==> config.mk <==
export PLATFORM = ihp-sg13g2
export DESIGN_NAME = branch_resolver
export DESIGN_NICKNAME = d
export VERILOG_FILES = /design/src/rtl/branch_resolver_pkg.sv /design/src/rtl/branch_resolver_pred_fifo.sv /design/src/rtl/branch_resolver.sv
export SDC_FILE = /design/constraint.sdc
export NUM_CORES = 1
export LEC_CHECK = 0
export BUFFER_PORTS_ARGS = -buffer_cell sg13g2_buf_4
export CORE_ASPECT_RATIO = 2
export CORE_MARGIN = 25
export CORE_UTILIZATION = 50
export DETAILED_ROUTE_END_ITERATION = 8
export PLACE_DENSITY = 0.8
export SYNTH_ARGS = -nofsm -noshare
export SYNTH_HDL_FRONTEND = slang
export SYNTH_HIERARCHICAL = 1
export SYNTH_SLANG_ARGS = --single-unit
==> constraint.sdc <==
create_clock -name clk_i -period 2.5 [get_ports clk_i]
set_clock_uncertainty 0.2 [all_clocks]
set_input_delay 0.125 -clock clk_i [delete_from_list [all_inputs] [get_ports clk_i]]
set_output_delay 0.125 -clock clk_i [all_outputs]
set_load 0.01 [all_outputs]
==> src/rtl/branch_resolver_pkg.sv <==
// Shared definitions for the branch-resolution path: global widths, constants
// and the resolver's RUN/FLUSH state encoding.
package branch_resolver_pkg;

  localparam int unsigned AddrLen    = 32;
  localparam int unsigned InstLen    = 32;
  localparam int unsigned PredIdxLen = 4;

  localparam logic [AddrLen-1:0] ZERO_WORD = '0;
  localparam logic               True      = 1'b1;
  localparam logic               False     = 1'b0;

  typedef enum logic {
    StRun,
    StFlush
  } br_state_e;

endpackage

==> src/rtl/branch_resolver_pred_fifo.sv <==
// Parameterised synchronous FIFO holding in-flight branch predictions.
// A flush empties the queue and wins over a simultaneous push or pop.
module branch_resolver_pred_fifo #(
  parameter int unsigned Depth = 4,
  parameter int unsigned Width = 8
) (
  input  logic             clk_i,
  input  logic             rst_i,
  input  logic             push_i,
  input  logic             pop_i,
  input  logic             flush_i,
  input  logic [Width-1:0] wdata_i,
  output logic [Width-1:0] rdata_o,
  output logic             full_o,
  output logic             empty_o
);

  localparam int unsigned PtrW = $clog2(Depth);
  localparam logic [PtrW:0] CountMax = (PtrW + 1)'(Depth);

  logic [Width-1:0] mem_q [Depth];
  logic [PtrW-1:0]  wr_ptr_q, wr_ptr_d;
  logic [PtrW-1:0]  rd_ptr_q, rd_ptr_d;
  logic [PtrW:0]    count_q, count_d;
  logic             do_push, do_pop;

  assign full_o  = (count_q == CountMax);
  assign empty_o = (count_q == '0);
  assign rdata_o = mem_q[rd_ptr_q];

  assign do_push = push_i & ~full_o & ~flush_i;
  assign do_pop  = pop_i & ~empty_o & ~flush_i;

  always_comb begin
    wr_ptr_d = wr_ptr_q;
    rd_ptr_d = rd_ptr_q;
    count_d  = count_q;
    if (flush_i) begin
      wr_ptr_d = '0;
      rd_ptr_d = '0;
      count_d  = '0;
    end else begin
      if (do_push) wr_ptr_d = wr_ptr_q + PtrW'(1);
      if (do_pop)  rd_ptr_d = rd_ptr_q + PtrW'(1);
      unique case ({do_push, do_pop})
        2'b10:   count_d = count_q + (PtrW + 1)'(1);
        2'b01:   count_d = count_q - (PtrW + 1)'(1);
        default: count_d = count_q;
      endcase
    end
  end

  always_ff @(posedge clk_i) begin
    if (rst_i) begin
      wr_ptr_q <= '0;
      rd_ptr_q <= '0;
      count_q  <= '0;
    end else begin
      wr_ptr_q <= wr_ptr_d;
      rd_ptr_q <= rd_ptr_d;
      count_q  <= count_d;
    end
  end

  // Storage needs no reset: an entry is only read after it has been written.
  always_ff @(posedge clk_i) begin
    if (do_push) mem_q[wr_ptr_q] <= wdata_i;
  end

endmodule

==> src/rtl/branch_resolver.sv <==
// Checks EX branch outcomes against the oldest queued IF prediction, trains the
// predictor and redirects fetch with a one-cycle flush on a mispredict.
module branch_resolver
  import branch_resolver_pkg::*;
#(
  parameter int unsigned DEPTH  = 4,
  parameter int unsigned ADDR_W = AddrLen,
  parameter int unsigned IDX_W  = PredIdxLen
) (
  input  logic              clk_i,
  input  logic              rst_i,
  input  logic              rdy_i,
  input  logic              if_valid_i,
  input  logic [ADDR_W-1:0] if_pc_i,
  input  logic              if_is_btype_i,
  input  logic              if_pred_jump_i,
  input  logic [ADDR_W-1:0] if_pred_pc_i,
  input  logic              ex_valid_i,
  input  logic              ex_jump_i,
  input  logic [ADDR_W-1:0] ex_target_i,
  output logic              is_btype_o,
  output logic              jump_or_not_o,
  output logic [IDX_W-1:0]  ex_pc_bus_o,
  output logic              failed_o,
  output logic [ADDR_W-1:0] redirect_pc_o,
  output logic              full_o
);

  // Entry layout: {pc, btype, pred_jump, pred_pc}
  localparam int unsigned EntryW = 2 * ADDR_W + 2;

  br_state_e state_q, state_d;

  logic [EntryW-1:0] push_data, head_data;
  logic              fifo_empty;
  logic              push_ok, pop_ok, mispred;

  logic [ADDR_W-1:0] head_pc, head_pred_pc, correct_pc;
  logic              head_btype, head_pred_jump;

  logic              is_btype_q, is_btype_d;
  logic              jump_q, jump_d;
  logic [IDX_W-1:0]  pc_bus_q, pc_bus_d;
  logic              failed_q, failed_d;
  logic [ADDR_W-1:0] redirect_q, redirect_d;

  assign push_data = {if_pc_i, if_is_btype_i, if_pred_jump_i, if_pred_pc_i};
  assign {head_pc, head_btype, head_pred_jump, head_pred_pc} = head_data;

  // The FIFO drops a push when full, so the top need not gate on full here.
  assign push_ok = if_valid_i & rdy_i & (state_q == StRun);
  assign pop_ok  = ex_valid_i & rdy_i & ~fifo_empty & (state_q == StRun);

  assign mispred = pop_ok & ((head_pred_jump != ex_jump_i) |
                             (ex_jump_i & (head_pred_pc != ex_target_i)));
  assign correct_pc = ex_jump_i ? ex_target_i : head_pc + ADDR_W'(4);

  branch_resolver_pred_fifo #(
    .Depth (DEPTH),
    .Width (EntryW)
  ) u_pred_fifo (
    .clk_i   (clk_i),
    .rst_i   (rst_i),
    .push_i  (push_ok),
    .pop_i   (pop_ok),
    .flush_i (mispred),
    .wdata_i (push_data),
    .rdata_o (head_data),
    .full_o  (full_o),
    .empty_o (fifo_empty)
  );

  always_comb begin
    state_d    = state_q;
    is_btype_d = False;
    jump_d     = False;
    pc_bus_d   = '0;
    failed_d   = False;
    redirect_d = ZERO_WORD[ADDR_W-1:0];

    unique case (state_q)
      StRun:   if (mispred) state_d = StFlush;
      StFlush: state_d = StRun;
      default: state_d = StRun;
    endcase

    if (pop_ok) begin
      is_btype_d = head_btype;
      jump_d     = ex_jump_i;
      pc_bus_d   = head_pc[IDX_W+1:2];
      failed_d   = mispred;
      redirect_d = mispred ? correct_pc : '0;
    end
  end

  always_ff @(posedge clk_i) begin
    if (rst_i) begin
      state_q    <= StRun;
      is_btype_q <= 1'b0;
      jump_q     <= 1'b0;
      pc_bus_q   <= '0;
      failed_q   <= 1'b0;
      redirect_q <= '0;
    end else if (rdy_i) begin
      state_q    <= state_d;
      is_btype_q <= is_btype_d;
      jump_q     <= jump_d;
      pc_bus_q   <= pc_bus_d;
      failed_q   <= failed_d;
      redirect_q <= redirect_d;
    end
  end

  assign is_btype_o    = is_btype_q;
  assign jump_or_not_o = jump_q;
  assign ex_pc_bus_o   = pc_bus_q;
  assign failed_o      = failed_q;
  assign redirect_pc_o = redirect_q;

endmodule

# Word level (Yosys, flattened, before mapping)
# Memory sizes are Yosys's and may differ from the RTL's. A register that Yosys moved wholly into a read port is not among the register bits.
# Index checks and enable logic that the tools add are counted.
# totals
regBits	47
elab_cells	53
ram_bits	264
memories	1
inputBits	104
# op_classes
n_mux	14
eq_ne	5
reduce_logical	3
addsub	5
bitwise_logic	16
# mem_list
memory	depth	word_bits	rd	rd_clocked_by_memory_dff	write_ports	line	text
u_pred_fifo.mem_q	4	66	1	1	1	branch_resolver_pred_fifo.sv:21	logic [Width-1:0] mem_q [Depth];
# op_table
operator	n
2-to-1 mux 32 bit	3
adder 32 x 3 -> 32 bit, second input constant	1
!= test 32 bit	1
AND 1 bit	11
2-to-1 mux 1 bit	6
one-hot mux 3 bit (2 select lines)	1
adder 2 x 1 -> 2 bit, second input constant	2
2-to-1 mux 2 bit	2
2-to-1 mux 4 bit	1
inverter 1 bit	4
adder 3 x 1 -> 3 bit, second input constant	1
== test 3 bit, second input constant	1
zero test 3 bit	1
subtractor 3 x 1 -> 3 bit, second input constant	1
== test 2 x 1 -> 1 bit, second input constant	1
== test 2 bit, second input constant	1
one-hot mux 1 bit (2 select lines)	1
nonzero test 2 bit	1
OR reduction 2 bit	1
!= test 1 bit	1
bitwise OR 1 bit	1

# Logic depth before layout (Yosys ltp)
# logic_depth
depth_word	9
ltp_mapped	16

# Modules after synthesis
# Netlist, hierarchy kept.
# modules_own_cells
mod	instances	seq_area_each_um2	area_per_inst_um2	cells_per_inst
branch_resolver_pred_fifo	1	13373.9	21865.3	702
branch_resolver	1	1910.6	5005.7	344

# Worst setup path before layout
# No wires, ideal clock.
# synth_timing
kind	register to register
startpoint	register with a tool-made name
endpoint	memory u_pred_fifo/mem_q[1][25] (netlist bit)
arrival_ps	2335
stages_incl_launch_ff	16
path_buffers	6
path_slack_ps	-156
setup_ps	122
t_required_ps	2178
path_cell_list	dfrbpq_1 > buf_1 > buf_2 > buf_2 > mux4_1 > xor2_1 > nor4_1 > nand4_1 > nor4_1 > nor2_1 > nand3b_1 > buf_1 > nor3_2 > buf_2 > buf_4 > mux2_1
# synth_rtl
element	line
end, declared	branch_resolver_pred_fifo.sv:21

==> summary.md <==
| Metric | Value |
|---|---|
| RSZ-0062 raised after global routing | yes |
| Final setup fails | 269 |
| Max incr delay on CP | 280 ps |
| Fill cells | 2,012 |
| Clk buf depth | 3 |
| Hold Fails Final Rpt | 0 |
| Maximum vdd drop | ~0.004 V |
| Die Ht | 377.9 um |
| Gpl congestion | 0.5435 |
| HPWL after DPL | around 45,000 um |
| Root Driver | buf_16 |
| Worst Tran Pin Value | approximately 560 ps |
| Die footprint | just over 80,000 um2 |
| Number of antenna violations at the first check in global routing | 0 |
| Critical Path AT | 2650 ps |
| Placed inst area | 32,380 um2 |
| Family with the most delay on the worst path | simple AND/OR/NAND/NOR gates |
| Cell mode on critical path | buf_8 |
| Multi-input logic area | 10,640 um2 |
| Setup Crit Path Kind | flop to flop |
| Rows | 86 |
| Core area | 53,050 um2 |
| Post-route ant nets | 0 |
| Pre-CTS setup slack | -96.73 ps |
| Worst-path maximum fanout | 8 |
| Share of layout cells above drive strength 1 | 18.75% |
| Global-route wire length before repair | slightly below 90,000 um |
| # IOs | 144 |
| CP Capture Type | flop |
| Tap Cells | 0 |
| Number of H-tree levels | 3 |
| Rel. slew slack | roughly 80% |
| CTS Buf Count | between 40 and 50 |
| Leak pwr | roughly 1300 nW |
| Fin crit share | 108.2% |
| Largest net degree at the start of global routing | 9 |
| Vias in the first global route | 10,954 |
| Crit-path cells | buf_8 -> buf_16 -> buf_16 -> mux4_1 -> xor2_1 -> nor4_1 -> nand4_1 -> nor4_2 -> nor2_2 -> nand3b_1 -> buf_2 -> nor3_2 -> buf_1 -> buf_8 -> buf_8 -> mux2_1 |
| Post-synth top flop | dfrbpq_1 |
| Starting density of the core | 50.65% |
| Cell Area, Synth | 26,870 um2 |
| Mean Syn Cell Area | 25.69 um2 |
| Tot GR Track Use | 9.670% |
| Register area share after synthesis | 56.88% |
| Cell count after synthesis | between 1,000 and 1,500 |
| Failing checks | setup timing |
| Worst hold path class | input port to flop |
| Worst-Skew Late Latency | 270 ps |
| Clock sinks | 312 |
| FMAX | 0.3696 GHz |
| Final WS setup | -205.4 ps |
| Design area | approximately 38,000 um2 |
| Pins over their fanout limit | 0 |
| Chip width | between 200 and 250 um |
| Area added between synthesis and finish | 42.21% |
| Final core utilization | 72.03% |
| Post-route DRC | 0 |
| Drt pass-1 iters | 5 |
| Slowest CP cell | mux4_1 |
| # port buffers | 143 |
| Post-synthesis register bit count | 312 |
| Pins Over Slew Limit | 0 |
| Vias post-DR | 10,708 |
| Antenna cell count | 0 |
| CTS tree | built |
| Required time of the worst setup path | 2450 ps |
| PD cells | 374.5 nW/um2 |
| Number of synthesis warnings | 4 |
| Sequential cell area | 15,290 um2 |
| Nets | 1,881 |
| Initial DRC Count | 696 |
| Outcome | finished with violations |
| Max_cap viols | 0 |
| Drt total wl | about 61,000 um |
| Post-layout min period | approximately 2700 ps |
| Grt total ovfl | 0 |
| Reg clk slew, reported paths | 30 ps |
| Vias per cell | ~6.0 |
| Buffers & Inverters on Critical Path | 7 |
| Crit path launch type | flop |
| Distinct cell type count after synthesis | 34 |
| Drt wl/cell | 34.49 um |
per-stage QoR:
step           setup TNS [ps]  total power (W)  hold WS [ps]  instances
2_1_floorplan               0         0.009177         54.14       1356
3_3_place_gp           -15890         0.009710         76.72       1591
3_5_place_dp           -15140         0.009768         80.56       1591
4_1_cts                 -1139          0.01419         15.86       1762
5_1_grt                -51200          0.01466         41.53       1776
6_report               -29840          0.01431         64.25       1776
worst paths after layout:
kind / slack (ps) / depth (start not counted) / from / endpoint
setup / recovery: -210 / 16 / flop / u_pred_fifo/mem_q[1][54]
hold reg to reg: 90 / 2 / redirect_pc_o[25] / redirect_pc_o[25]
hold / removal: 60 / 5 / ex_jump_i / redirect_pc_o[21]
setup reg to reg: -210 / 16 / flop / u_pred_fifo/mem_q[1][54]
layer usage:
metal | global-route usage [%] | vias up | wire, um
Metal4 | 0.2092 | 0 | 2670
Metal2 | 26.17 | 5082 | 34640
Metal3 | 13.57 | 335 | 23930
Metal5 | 0 | - | 0
Metal1 | - | 5291 | -
synth_stat cells, types with 16 or more instances:
cell type	number	area share (%)
mux4_1	66	9.4
buf_2	18	0.61
dfrbpq_1	312	57
nand2_1	44	1.2
buf_1	25	0.68
xnor2_1	20	1.1
nor2_1	35	0.95
inv_1	17	0.34
mux2_1	266	18
xor2_1	41	2.2
buf_8	16	1.4
a21oi_1	29	0.98
o21ai_1	45	1.5
timing repair:
action                                  in CTS  in global routing
hold buffers                               104                  0
endpoints found under the setup margin     262                294
setup buffers                               18                 65
endpoints found under the hold margin      303                  0
gates resized for setup                     43                 90
pin swaps                                    8                 18
cell families (layout without fill, tap and decap cells):
| group | after synthesis | after routing | share of synthesized area [%] |
|---|---|---|---|
| buf+inv | 90 | 510 | 3.761 |
| other cells | 2 | 312 | 0.05402 |
| simple gates | 167 | 167 | 5.841 |
| flops | 312 | 312 | 56.88 |
| compound gates | 82 | 82 | 2.849 |
| mux | 332 | 332 | 27.32 |
| xor+xnor | 61 | 61 | 3.295 |
power by group:
part           internal [W]  total [W]  switching, W
clock               0.00285    0.00433       0.00148
sequential          0.00792    0.00827      0.000348
combinational       0.00103    0.00171      0.000678
total                0.0118     0.0143       0.00251
flip-flops by register name, summed over array words and instances (netlist names), named ones only:
register              cells
ex_pc_bus_o               4
u_pred_fifo/count_q       3
redirect_pc_o            32
state_q                   1
jump_or_not_o             1
is_btype_o                1
u_pred_fifo/mem_q       264
u_pred_fifo/wr_ptr_q      2
u_pred_fifo/rd_ptr_q      2
worst reg2reg max path: cells and delay by family (launching register included):
kind                   cells  stage delay (ps)
AND/OR/NAND/NOR            6              910
flip-flops                 1              200
XOR/XNOR                   1              130
multiplexers               2              440
buffers and inverters      7              680
cells in the final DEF (no fill, tap or decap), types with 5 or more instances in the layout:
cell / Yosys / layout
nand3_1: 8 / 8
or3_1: 6 / 5
buf_8: 16 / 35
nor2_1: 35 / 33
tiehi: 2 / 312
nand2b_1: 7 / 7
buf_16: 0 / 97
buf_2: 18 / 26
buf_4: 13 / 150
mux4_1: 66 / 66
nand2_1: 44 / 44
nor3_1: 9 / 8
xor2_1: 41 / 41
xnor2_1: 20 / 20
nor4_2: 5 / 11
and2_1: 13 / 13
nand4_1: 5 / 5
buf_1: 25 / 80
dlygate4sd3_1: 0 / 104
o21ai_1: 45 / 45
nor4_1: 14 / 8
inv_1: 17 / 17
a21oi_1: 29 / 29
mux2_1: 266 / 266
nor3_2: 5 / 6
a22oi_1: 6 / 6
dfrbpq_1: 312 / 310
final cells by class:
type	count	share of cell area (%)
Tie cell	312	5.926
Inverter	18	0.2611
Sequential cell	312	40.01
Clock buffer	49	5.816
Timing Repair Buffer	443	20.14
Multi-Input combinational cell	642	27.85
No activity file was read; power rests on OpenSTA's default activity.
